Note: the PDK is modified. The flow below ran on ASAP7 with modified .lib files, in which the cells' delays, pin capacitances and power were randomly rescaled. The results are therefore not those of the original ASAP7. The other PDK files (.lef, .gds, wire RC) are unchanged.

## src/rtl/cdc_toggle_rx.sv

```systemverilog
// cdc_toggle_rx: destination side of a toggle-handshake word crossing.
// Synchronizes req_tgl, captures req_data once per toggle, returns ack_tgl.
module cdc_toggle_rx #(
  parameter int DATA_W      = 8,
  parameter int SYNC_STAGES = 2
) (
  input  logic              clk,
  input  logic              rst_n,
  input  logic              req_tgl,
  input  logic [DATA_W-1:0] req_data,
  output logic              ack_tgl,
  output logic              out_valid,
  input  logic              out_ready,
  output logic [DATA_W-1:0] out_data,
  output logic              proto_err
);

  typedef enum logic {
    IDLE,
    HOLD
  } state_t;

  state_t r_state;
  state_t w_state_nxt;

  logic [SYNC_STAGES-1:0] r_sync;
  logic                   r_ref;
  logic                   r_valid;
  logic [DATA_W-1:0]      r_data;
  logic                   r_ack;
  logic                   r_err;

  logic w_sync_out;
  logic w_detect;
  logic w_capture;
  logic w_xfer;
  logic w_err_set;

  // Only the first flop of this chain ever sees the raw source toggle.
  always_ff @(posedge clk or negedge rst_n) begin
    if (!rst_n) begin
      r_sync <= '0;
    end else begin
      r_sync <= {r_sync[SYNC_STAGES-2:0], req_tgl};
    end
  end

  assign w_sync_out = r_sync[SYNC_STAGES-1];
  assign w_detect   = w_sync_out ^ r_ref;

  always_ff @(posedge clk or negedge rst_n) begin
    if (!rst_n) begin
      r_ref <= 1'b0;
    end else if (w_detect) begin
      r_ref <= w_sync_out;
    end
  end

  always_ff @(posedge clk or negedge rst_n) begin
    if (!rst_n) begin
      r_state <= IDLE;
    end else begin
      r_state <= w_state_nxt;
    end
  end

  always_comb begin
    w_state_nxt = r_state;
    w_capture   = 1'b0;
    w_xfer      = 1'b0;
    w_err_set   = 1'b0;
    unique case (r_state)
      IDLE: begin
        if (w_detect) begin
          w_capture   = 1'b1;
          w_state_nxt = HOLD;
        end
      end
      HOLD: begin
        // A new toggle here cannot be stored; it is flagged and dropped.
        if (w_detect) begin
          w_err_set = 1'b1;
        end
        if (r_valid && out_ready) begin
          w_xfer      = 1'b1;
          w_state_nxt = IDLE;
        end
      end
      default: begin
        w_state_nxt = IDLE;
      end
    endcase
  end

  always_ff @(posedge clk or negedge rst_n) begin
    if (!rst_n) begin
      r_valid <= 1'b0;
      r_data  <= '0;
    end else if (w_capture) begin
      r_valid <= 1'b1;
      r_data  <= req_data;
    end else if (w_xfer) begin
      r_valid <= 1'b0;
    end
  end

  always_ff @(posedge clk or negedge rst_n) begin
    if (!rst_n) begin
      r_ack <= 1'b0;
    end else if (w_xfer) begin
      r_ack <= ~r_ack;
    end
  end

  always_ff @(posedge clk or negedge rst_n) begin
    if (!rst_n) begin
      r_err <= 1'b0;
    end else if (w_err_set) begin
      r_err <= 1'b1;
    end
  end

  assign ack_tgl   = r_ack;
  assign out_valid = r_valid;
  assign out_data  = r_data;
  assign proto_err = r_err;

endmodule

```

## config.mk

```make
export PLATFORM = asap7
export DESIGN_NAME = cdc_toggle_rx
export DESIGN_NICKNAME = d
export VERILOG_FILES = /design/src/rtl/cdc_toggle_rx.sv
export SDC_FILE = /design/constraint.sdc
export NUM_CORES = 1
export LEC_CHECK = 0
export BC_NLDM_LIB_FILES = /design/modified/asap7sc7p5t_AO_RVT_FF_nldm_211120.lib /design/modified/asap7sc7p5t_INVBUF_RVT_FF_nldm_220122.lib /design/modified/asap7sc7p5t_OA_RVT_FF_nldm_211120.lib /design/modified/asap7sc7p5t_SIMPLE_RVT_FF_nldm_211120.lib /design/modified/asap7sc7p5t_SEQ_RVT_FF_nldm_220123.lib
export BUFFER_PORTS_ARGS = -buffer_cell BUFx2_ASAP7_75t_R
export CORE_MARGIN = 2
export CORE_UTILIZATION = 30
export CORNER = BC
export CTS_BUF_LIST = BUFx4_ASAP7_75t_R BUFx8_ASAP7_75t_R
export DETAILED_ROUTE_END_ITERATION = 10
export PLACE_DENSITY = 0.54
export REMOVE_ABC_BUFFERS = 1
export SLEW_MARGIN = 20
export SYNTH_ARGS = -nofsm -noshare
export SYNTH_HDL_FRONTEND = slang
export SYNTH_SLANG_ARGS = --single-unit
```

## constraint.sdc

```tcl
# times in ps, capacitances in fF
create_clock -name clk -period 90 [get_ports clk]
set_input_delay 4.5 -clock clk [delete_from_list [all_inputs] [get_ports clk]]
set_output_delay 4.5 -clock clk [all_outputs]
set_load 10 [all_outputs]
```

## asap7_excerpts/config.mk

```make
# Some lines of asap7/config.mk
# The design's config.mk overrides what is set with ?=.
export DONT_USE_CELLS          = *x1p*_ASAP7* *xp*_ASAP7*
export DONT_USE_CELLS          += SDF* ICG*
export IO_PLACER_H             ?= M4
export IO_PLACER_V             ?= M5
export PLACE_DENSITY ?= 0.60
export MIN_ROUTING_LAYER       ?= M2
export MIN_CLK_ROUTING_LAYER   ?= M4
export MAX_ROUTING_LAYER       ?= M7
```

## asap7_excerpts/tech.lef

```lef
# Some lines of asap7/lef/asap7_tech_1x_201209.lef
LAYER M1
  TYPE ROUTING ;
  DIRECTION VERTICAL ;
  PITCH 0.036 ;
  WIDTH 0.018 ;
END M1
LAYER M2
  TYPE ROUTING ;
  DIRECTION HORIZONTAL ;
  WIDTH 0.018 ;
  PITCH 0.045 0.036 ;
END M2
LAYER M3
  TYPE ROUTING ;
  DIRECTION VERTICAL ;
  PITCH 0.036 ;
  WIDTH 0.018 ;
END M3
LAYER M4
  TYPE ROUTING ;
  DIRECTION HORIZONTAL ;
  PITCH 0.048 ;
  WIDTH 0.024 ;
END M4
LAYER M5
  TYPE ROUTING ;
  DIRECTION VERTICAL ;
  PITCH 0.048 ;
  WIDTH 0.024 ;
END M5
LAYER M6
  TYPE ROUTING ;
  DIRECTION HORIZONTAL ;
  PITCH 0.064 ;
  WIDTH 0.032 ;
END M6
LAYER M7
  TYPE ROUTING ;
  DIRECTION VERTICAL ;
  PITCH 0.064 ;
  WIDTH 0.032 ;
  TYPE ROUTING ;
  DIRECTION VERTICAL ;
END M7
# Some lines of asap7/lef/asap7sc7p5t_28_R_1x_220121a.lef
SITE asap7sc7p5t
  CLASS CORE ;
  SIZE 0.054 BY 0.270 ;
END asap7sc7p5t
```

## asap7_excerpts/setRC.tcl

```tcl
# Some lines of asap7/setRC.tcl
# Resistance in kohm and capacitance in fF, per um of wire. Final timing uses extracted values instead.
set_layer_rc -layer M2 -resistance 4.62311E-02 -capacitance 1.84542E-01
set_layer_rc -layer M3 -resistance 3.63251E-02 -capacitance 1.53955E-01
set_layer_rc -layer M4 -resistance 2.03083E-02 -capacitance 1.89434E-01
set_layer_rc -layer M5 -resistance 1.93005E-02 -capacitance 1.71593E-01
set_layer_rc -layer M6 -resistance 1.18619E-02 -capacitance 1.76146E-01
set_layer_rc -layer M7 -resistance 1.25311E-02 -capacitance 1.47030E-01
set_wire_rc -signal -resistance 3.23151E-02 -capacitance 1.73323E-01
set_wire_rc -clock -resistance 5.13971E-02 -capacitance 1.44549E-01
```

## asap7_excerpts/modified/cells.lib

```liberty
/* Modified .lib (not the original ASAP7 values) */
/* Excerpt of the modified library that the flow read. It holds, for a selection of cell families,
   the type with the most total area after synthesis. Some cells of the worst setup path after
   layout are included. Some of that path's arcs have their delay table, with only the index points
   near the path's slews and loads. Of an arc's conditions, only those that set its delay on the
   path are kept. Further tables are examples, with their first few index points only. Units and
   nominal conditions, the same in each file, are given once. Other cells, attributes and tables are
   omitted. */
/* /design/modified/asap7sc7p5t_AO_RVT_FF_nldm_211120.lib (modified) */
library (asap7sc7p5t_AO_RVT_FF_nldm_211120) {
  delay_model : table_lookup;
  capacitive_load_unit (1,ff);
  leakage_power_unit : "1pW";
  time_unit : "1ps";
  voltage_unit : "1V";
  nom_voltage : 0.77;
  lu_table_template (delay_template_7x7_x1) {
    variable_1 : input_net_transition;
    variable_2 : total_output_net_capacitance;
  }
  power_lut_template (power_template_7x7_x1) {
    variable_1 : input_transition_time;
    variable_2 : total_output_net_capacitance;
  }
  cell (AO21x2_ASAP7_75t_R) {
    area : 0.10206;
    leakage_power () {
      value : 199.292;
    }
    pin (Y) {
      direction : output;
      function : "(A1 * A2) + (B)";
      timing () {
        related_pin : "B";
        timing_sense : positive_unate;
        timing_type : combinational;
        when : "(!A1 * A2)";
        cell_rise (delay_template_7x7_x1) {
          index_1 ("5, 10");
          index_2 ("1.44, 2.88");
          values ( \
            "9.33977, 11.1276", \
            "10.5829, 12.3693" \
          );
        }
      }
      internal_power () {
        related_pin : "B";
        when : "(!A1 * !A2)";
        rise_power (power_template_7x7_x1) {
          index_1 ("5, 10");
          index_2 ("1.44, 2.88");
          values ( \
            "0.277722, 0.291626", \
            "0.263652, 0.27434" \
          );
        }
      }
    }
    pin (A1) {
      direction : input;
      capacitance : 0.613439;
    }
    pin (A2) {
      direction : input;
      capacitance : 0.629202;
    }
    pin (B) {
      direction : input;
      capacitance : 0.629453;
    }
  }
}
/* /design/modified/asap7sc7p5t_INVBUF_RVT_FF_nldm_220122.lib (modified) */
library (asap7sc7p5t_INVBUF_RVT_FF_nldm_211120) {
  lu_table_template (delay_template_7x7_x1) {
    variable_1 : input_net_transition;
    variable_2 : total_output_net_capacitance;
  }
  power_lut_template (power_template_7x7_x1) {
    variable_1 : input_transition_time;
    variable_2 : total_output_net_capacitance;
  }
  cell (BUFx6f_ASAP7_75t_R) {
    area : 0.1458;
    leakage_power () {
      value : 399.223;
    }
    pin (Y) {
      direction : output;
      function : "A";
      timing () {
        related_pin : "A";
        timing_sense : positive_unate;
        timing_type : combinational;
        cell_rise (delay_template_7x7_x1) {
          index_1 ("5, 10, 20");
          index_2 ("2.88, 5.76");
          values ( \
            "9.16727, 10.5602", \
            "10.4593, 11.8451", \
            "12.5381, 13.9401" \
          );
        }
      }
    }
    pin (A) {
      direction : input;
      capacitance : 1.89309;
    }
  }
  cell (INVx1_ASAP7_75t_R) {
    area : 0.04374;
    leakage_power () {
      value : 77.6266;
    }
    pin (Y) {
      direction : output;
      function : "!A";
      timing () {
        related_pin : "A";
        timing_sense : negative_unate;
        timing_type : combinational;
        cell_rise (delay_template_7x7_x1) {
          index_1 ("5, 10, 20");
          index_2 ("0.72, 1.44");
          values ( \
            "4.22141, 5.82654", \
            "5.42272, 7.19338", \
            "7.1228, 9.47477" \
          );
        }
      }
      internal_power () {
        related_pin : "A";
        rise_power (power_template_7x7_x1) {
          index_1 ("5, 10");
          index_2 ("0.72, 1.44, 2.88");
          values ( \
            "0.196704, 0.202587, 0.207414", \
            "0.189392, 0.192932, 0.196516" \
          );
        }
      }
    }
    pin (A) {
      direction : input;
      capacitance : 0.69739;
    }
  }
}
/* /design/modified/asap7sc7p5t_OA_RVT_FF_nldm_211120.lib (modified) */
library (asap7sc7p5t_OA_RVT_FF_nldm_211120) {
  lu_table_template (delay_template_7x7_x1) {
    variable_1 : input_net_transition;
    variable_2 : total_output_net_capacitance;
  }
  cell (OA21x2_ASAP7_75t_R) {
    area : 0.10206;
    leakage_power () {
      value : 190.613;
    }
    pin (Y) {
      direction : output;
      function : "(A1 * B) + (A2 * B)";
      timing () {
        related_pin : "A1";
        timing_sense : positive_unate;
        timing_type : combinational;
        cell_rise (delay_template_7x7_x1) {
          index_1 ("5, 10, 20");
          index_2 ("1.44, 2.88");
          values ( \
            "9.94146, 11.55", \
            "10.8704, 12.4793", \
            "12.6514, 14.2437" \
          );
        }
      }
    }
    pin (A1) {
      direction : input;
      capacitance : 0.60599;
    }
    pin (A2) {
      direction : input;
      capacitance : 0.63552;
    }
    pin (B) {
      direction : input;
      capacitance : 0.623595;
    }
  }
}
/* /design/modified/asap7sc7p5t_SIMPLE_RVT_FF_nldm_211120.lib (modified) */
library (asap7sc7p5t_SIMPLE_RVT_FF_nldm_250407) {
  lu_table_template (delay_template_7x7) {
    variable_1 : input_net_transition;
    variable_2 : total_output_net_capacitance;
  }
  cell (AND3x1_ASAP7_75t_R) {
    area : 0.08748;
    cell_leakage_power : 137.347;
    leakage_power () {
      value : 137.347;
    }
    pin (Y) {
      direction : output;
      function : "(A * B * C)";
      timing () {
        related_pin : "B";
        timing_sense : positive_unate;
        timing_type : combinational;
        cell_rise (delay_template_7x7) {
          index_1 ("5, 10, 20, 40");
          index_2 ("0.72, 1.44");
          values ( \
            "12.5794, 14.5328", \
            "13.2889, 15.2367", \
            "14.6845, 16.643", \
            "16.7096, 18.7211" \
          );
        }
      }
    }
    pin (A) {
      direction : input;
      capacitance : 0.783986;
    }
    pin (B) {
      direction : input;
      capacitance : 0.734936;
    }
    pin (C) {
      direction : input;
      capacitance : 0.7745;
    }
  }
  cell (NAND2x1_ASAP7_75t_R) {
    area : 0.08748;
    cell_leakage_power : 88.3576;
    leakage_power () {
      value : 88.3576;
    }
    pin (Y) {
      direction : output;
      function : "(!A) + (!B)";
      timing () {
        related_pin : "A";
        timing_sense : negative_unate;
        timing_type : combinational;
        cell_rise (delay_template_7x7) {
          index_1 ("5, 10, 20");
          index_2 ("0.72, 1.44, 2.88");
          values ( \
            "4.57541, 5.75675, 8.05309", \
            "5.54245, 6.73084, 9.04281", \
            "7.25364, 8.66763, 11.0708" \
          );
        }
      }
    }
    pin (A) {
      direction : input;
      capacitance : 0.992662;
    }
    pin (B) {
      direction : input;
      capacitance : 0.994106;
    }
  }
  cell (OR3x1_ASAP7_75t_R) {
    area : 0.08748;
    cell_leakage_power : 133.964;
    leakage_power () {
      value : 133.964;
    }
    pin (Y) {
      direction : output;
      function : "(A) + (B) + (C)";
      timing () {
        related_pin : "A";
        timing_sense : positive_unate;
        timing_type : combinational;
        cell_rise (delay_template_7x7) {
          index_1 ("5, 10");
          index_2 ("0.72, 1.44");
          values ( \
            "5.99132, 7.23966", \
            "6.83532, 8.08524" \
          );
        }
      }
    }
    pin (A) {
      direction : input;
      capacitance : 0.725601;
    }
    pin (B) {
      direction : input;
      capacitance : 0.680638;
    }
    pin (C) {
      direction : input;
      capacitance : 0.717357;
    }
  }
  cell (TIEHIx1_ASAP7_75t_R) {
    area : 0.04374;
    cell_leakage_power : 1.61726;
    leakage_power () {
      value : 1.61726;
    }
    pin (H) {
      direction : output;
      function : "1";
    }
  }
  cell (XOR2x1_ASAP7_75t_R) {
    area : 0.17496;
    cell_leakage_power : 364.161;
    leakage_power () {
      value : 364.161;
    }
    pin (Y) {
      direction : output;
      function : "(A * !B) + (!A * B)";
    }
    pin (A) {
      direction : input;
      capacitance : 2.38063;
    }
    pin (B) {
      direction : input;
      capacitance : 2.37569;
    }
  }
  cell (XOR2x2_ASAP7_75t_R) {
    area : 0.16038;
    pin (Y) {
      direction : output;
      function : "(A * !B) + (!A * B)";
      timing () {
        related_pin : "A";
        timing_sense : non_unate;
        timing_type : combinational;
        cell_rise (delay_template_7x7) {
          index_1 ("20, 40");
          index_2 ("5.76, 11.52");
          values ( \
            "28.4223, 35.025", \
            "31.5397, 38.1346" \
          );
        }
      }
    }
    pin (A) {
      direction : input;
      capacitance : 1.39416;
    }
    pin (B) {
      direction : input;
      capacitance : 1.51444;
    }
  }
}
/* /design/modified/asap7sc7p5t_SEQ_RVT_FF_nldm_220123.lib (modified) */
library (asap7sc7p5t_SEQ_RVT_FF_nldm_220123) {
  lu_table_template (delay_template_7x7) {
    variable_1 : input_net_transition;
    variable_2 : total_output_net_capacitance;
  }
  power_lut_template (passive_power_template_7x1) {
    variable_1 : input_transition_time;
  }
  cell (DFFASRHQNx1_ASAP7_75t_R) {
    area : 0.37908;
    leakage_power () {
      value : 217.365;
    }
    pin (QN) {
      direction : output;
      function : "IQN";
      timing () {
        related_pin : "CLK";
        timing_sense : non_unate;
        timing_type : rising_edge;
        cell_fall (delay_template_7x7) {
          index_1 ("10, 20");
          index_2 ("2.88, 5.76");
          values ( \
            "31.3914, 37.6512", \
            "33.2144, 39.4745" \
          );
        }
      }
    }
    pin (CLK) {
      direction : input;
      capacitance : 0.4629;
      internal_power () {
        when : "(!D * !RESETN * !SETN * !QN)";
        rise_power (passive_power_template_7x1) {
          index_1 ("5, 10, 20");
          values ( \
            "0.377985, 0.372516, 0.367218" \
          );
        }
      }
    }
    pin (D) {
      direction : input;
      capacitance : 0.573555;
    }
    pin (RESETN) {
      direction : input;
      capacitance : 0.738676;
    }
    pin (SETN) {
      direction : input;
      capacitance : 1.0713;
    }
    ff (IQN,IQNN) {
      clear : "!SETN";
      clocked_on : "CLK";
      next_state : "!D";
      preset : "!RESETN";
    }
  }
}
```

Results with the modified .lib:
# Yosys cells after proc, flatten, opt, wreduce, memory -nomap -nowiden
# Index checks and enable logic that the tools add are counted.
# word_totals
register_bits	15
latchBits	0
ramBits	0
mem_bits_ro	0
input_bits	12
word_cells	21
mem_count	0
# op_classes
add_sub_neg	0
n_mul	0
n_div	0
magnitude_cmp	0
eq_ne	0
shifts	0
muxes	9
bitwise	3
n_reduce_logical	2
# ops
operator	n
two-way mux 1 bit	8
NOT 1 bit	2
one-hot mux 1 bit (2 select lines)	1
nonzero test 2 bit	1
logical AND 1 bit	1
bitwise XOR 1 bit	1

# Logic depth before layout (Yosys ltp)
# logic_depth
depth_word	5
mapped_depth	4

# Worst setup path after synthesis
# OpenSTA, ideal clock, no wires.
# synth_timing
kind	register to register
startpoint	register r_sync[1]
endpoint	register r_data[0], in the netlist out_data[0]
setup_ps	9.5
arrival_ps	83.8
required_time_ps	80.5
slack_ps	-3.2
stages_incl_launch_ff	5
path_cell_list	DFFASRHQNx1 -> XOR2x1 -> BUFx6f -> AND3x1 -> AO21x2
# synth_between
elab_chain_cells	3
# synth_lines
item	line_no	text
start, declared	26	logic [SYNC_STAGES-1:0] r_sync;
start signal, assigned	44	r_sync <= {r_sync[SYNC_STAGES-2:0], req_tgl};
bitwise XOR 1 bit	49	assign w_detect = w_sync_out ^ r_ref;
two-way mux 1 bit	74	if (w_detect) begin
two-way mux 1 bit	72	unique case (r_state)
end signal, assigned	101	r_data <= req_data;
end, declared	29	logic [DATA_W-1:0] r_data;
# No other way between the ends.
# A chain may end at the register's enable or synchronous reset.

# Final worst setup path
# layout_timing
startpoint	register r_sync[1]
endpoint	register r_data[1], in the netlist out_data[1]
# The elaborated chain is that of the path after synthesis.

# Cells and area after synthesis, for the excerpt's cell types
# synth_cells_by_type
cell_type	n	area_um2
DFFASRHQNx1	15	5.686
AO21x2	7	0.714
INVx1	15	0.656
AND3x1	7	0.612
OA21x2	2	0.204
NAND2x1	2	0.175
XOR2x1	1	0.175
BUFx6f	1	0.146
OR3x1	1	0.087
TIEHIx1	1	0.044
types not in the excerpt (3)	5	0.510
total	57	9.010

# Cell delays on the worst setup path of the routed design
# Extracted parasitics: loads include the wires, and delays are computed at the effective capacitance, not at the whole load.
# layout_path_start
kind	register to register
launch_clk_at_ps	30.6
# layout_path_arcs
cell_type	pins	edges	input_wire_delay_ps	input_slew_ps	output_load_fF	cell_delay_ps	t_out_ps
DFFASRHQNx1	CLK->QN	rise->fall	0.0	11.4	3.84	33.6	64.2
XOR2x2	A->Y	fall->rise	0.3	21.4	6.43	29.2	93.8
AND3x1	B->Y	rise->rise	0.4	19.7	0.72	14.6	108.8
AO21x2	B->Y	rise->rise	0.1	6.9	0.62	8.8	117.7
# layout_capture
arrival_ps	117.7
required_time_ps	112.8
slack_ps	-4.9

Results with the modified .lib:
==> key figures <==
Timing
  • Hold Vio Cnt, Final: 1
  • Minimum clock period: roughly 95 ps
  • Final period util: 1.05
  • Final Slew Violations: 0
  • Hold Slack: -0.0291 ps
  • RSZ-0062 raised after global routing: true
  • Slew headroom: 0.871
  • Max Fclk: 10,500 MHz
  • Final setup margin: -4.90 ps
  • Actual slew at the worst max-slew pin: 41.2 ps
  • Clock skew: 1.43 ps
  • Setup Viol. Count Final: 11

Synthesis
  • Adder-Cell Fraction of Synth Area: 0
  • Post-synthesis xor/xnor area fraction: 0.0372
  • Most common library cells after synthesis: 15 x DFFASRHQNx1, 15 x INVx1, 7 x AND3x1, 7 x AO21x2, 3 x AO21x1
  • Synth Register Bits: 15
  • Top cells by area, synth: DFFASRHQNx1 63%, AO21x2 7.9%, INVx1 7.3%
  • Unique masters post-synth: 13
  • Largest family of logic cells by synthesized area: compound AO/OA/AOI/OAI gates
  • Synth top area share: 0.631
  • Mean post-synth cell area: about 0.16 µm²
  • Area share of and/or/nand/nor cells after synthesis: 0.0971
  • Mapped Cells: between 50 and 60
  • Dominant synthesized flop cell: DFFASRHQNx1
  • Cell area after synthesis: 9.01 µm²
  • Register area share after synthesis: 0.631
  • Compound-Gate Fraction of Synth Area: 0.131
  • Yosys warnings: 1
  • Post-synthesis async set-or-reset flop share: 1.00
  • Dominant cell type by area after synthesis: DFFASRHQNx1

Pwr
  • Maximum vdd drop: around 37,000 µV
  • Pwr dens: 108,000 mW/mm²
  • Lkg Pwr: 10.6 nW

Floorplanning
  • Initial Util: 0.325
  • Die ar.: 89.9 µm²
  • Top Ports: 23
  • Core footprint: between 20 and 30 µm²
  • Die Span Y: approximately 9.5 µm
  • DIE WIDTH: 9.48 µm
  • Core Rows: 19

Routing
  • Number of remaining DRC errors: 0
  • M4 wire length: 27 µm
  • Final wirelength: 201 µm
  • M2 WL: about 81 µm
  • Avg WL per Cell: 1.31 µm
  • Detailed Route Iter0 Violations: 26
  • DR vias/cell: 4.56
  • M3 wire length: 83 µm
  • First-pass DRT Iterations: 2
  • ANT nets after route: 0
  • Vias: 697

Finish
  • Share of cells above drive strength 1: 0.548
  • Sequential Area: between 5 and 6 µm²
  • Synth-to-Final Area Change: 59.9%
  • Antenna cells: 0
  • # fillers: 154
  • Final #Nets: 128
  • Final Util: 0.520
  • Area of the multi-input gates: 2.68 µm²

Outcome
  • Violated checks: negative hold slack, negative setup slack
  • Outcome: complete, but fails checks

Global routing
  • Maximum number of pins on one net before global-route repair: 16
  • GR Util All Layers: 0.0298
  • Gr ovfl total: 0
  • Vias in the first global route: 709
  • First-pass GRT wire length: 337 µm

CTS
  • TritonCTS Buffers: 3
  • Setup bufs post-CTS: 0
  • H-tree depth: 1
  • Clock Sinks: 15
  • Max Buffers Root-to-Sink: 2
  • Clk root buf: BUFx4
  • Clock latency on the worst-skew pair: 31 ps
  • CTS tree: done
  • Clk slew on worst S/H paths: 11 ps

Placement
  • Port bufs: 22
  • Post-DP HPWL: 152 µm
  • Gpl congestion: 0.476

Setup path
  • R2R setup slack: -5 ps
  • Worst path required time: approximately 110 ps
  • Crit-path max FO: 6
  • Critical Path AT: 118 ps
  • Worst Path Class, Setup: flop to flop
  • Critical path endpoint category: flop
  • Crit path launch type: flop

Job
  • Maxcap violations: 0

Worst hold path
  • Hold Crit Class: primary input to async pin
-- final timing paths --
path | cells past startpoint | from | endpoint
max | 3 | r_sync[1] | out_data[1]
min | 3 | rst_n | out_data[1]
max reg2reg | 3 | r_sync[1] | out_data[1]
min reg2reg | 1 | r_sync[0] | r_sync[1]
max in group asynchronous | 3 | rst_n | proto_err
min in group clk | 4 | req_data[4] | out_data[4]
-- through the flow --
| step | worst slack, ps | TNS, ps | power [mW] | cell area, µm² | instances |
|---|---|---|---|---|---|
| 2_1_floorplan | -6.92 | -53.7 | 1.02 | 9.39 | 69 |
| 3_3_place_gp | -11.1 | -101 | 1.23 | 12.3 | 131 |
| 3_5_place_dp | -13.3 | -124 | 1.23 | 12.3 | 131 |
| 4_1_cts | -5.71 | -44.4 | 1.54 | 14.2 | 152 |
| 5_1_grt | -6.32 | -54.0 | 1.61 | 14.4 | 153 |
| 6_report | -4.90 | -32.5 | 1.56 | 14.4 | 153 |
-- report_power, final --
| group | total [mW] | switching (mW) | internal [mW] |
|---|---|---|---|
| sequential | 0.471 | 0.0595 | 0.411 |
| clock | 0.217 | 0.0820 | 0.135 |
| combinational | 0.871 | 0.451 | 0.420 |
| total | 1.56 | 0.593 | 0.967 |
-- final cells by class --
| type | instances | share of cell area |
|---|---|---|
| Multi-Input combinational cell | 26 | 0.186 |
| Tie cell | 15 | 0.0455 |
| Timing Repair Buffer | 40 | 0.220 |
| Clock buffer | 3 | 0.0213 |
| Clock inverter | 1 | 0.00405 |
| Inverter | 15 | 0.0516 |
| Sequential cell | 15 | 0.395 |
| Tap cell | 38 | 0.0769 |
-- placed cells by master, fill, tap and decap left out, types with 3 or more instances in the layout --
| master | count |
|---|---|
| INVx1 | 9 |
| BUFx3 | 12 |
| BUFx2 | 27 |
| BUFx4 | 3 |
| INVx2 | 7 |
| TIEHIx1 | 15 |
| DFFASRHQNx1 | 15 |
| AO21x2 | 7 |
| AO21x1 | 3 |
| AND3x1 | 7 |
-- registers in the layout, summed over array words and instances (netlist names) --
register   cells
out_valid      1
r_sync         2
out_data       8
r_ref          1
proto_err      1
r_state        1
ack_tgl        1
-- routing by layer --
layer | up-vias | part of all wire | track usage
M7 | - | 0 | 0
M2 | 375 | 0.40 | 0.0611
M5 | 0 | 0.045 | 0.0133
M6 | 0 | 0 | 0
M1 | 275 | - | -
M4 | 12 | 0.13 | 0.0236
M3 | 35 | 0.41 | 0.0503
-- critical path, stage by stage, from the launching register on --
cell	delay (ps)
DFFASRHQNx1	34
XOR2x2	29
AND3x1	15
AO21x2	9
-- logic make-up (layout without fill, tap and decap cells) --
| kind of cell | count (synthesis) | after routing |
|---|---|---|
| buffers and inverters | 17 | 59 |
| flip-flops | 15 | 15 |
| AO/OA/AOI/OAI | 12 | 12 |
| AND/OR/NAND/NOR | 10 | 11 |
| XOR/XNOR | 2 | 3 |
| other | 1 | 15 |
-- timing repair --
item | in CTS | in global routing
endpoints found under the setup margin | 22 | 18
hold endpoints to repair | 26 | 0
cloned | 1 | 1
resized for setup | 13 | 9
hold buffers | 16 | 0
pin swaps | 6 | 5
No activity file was read; power rests on OpenSTA's default activity.
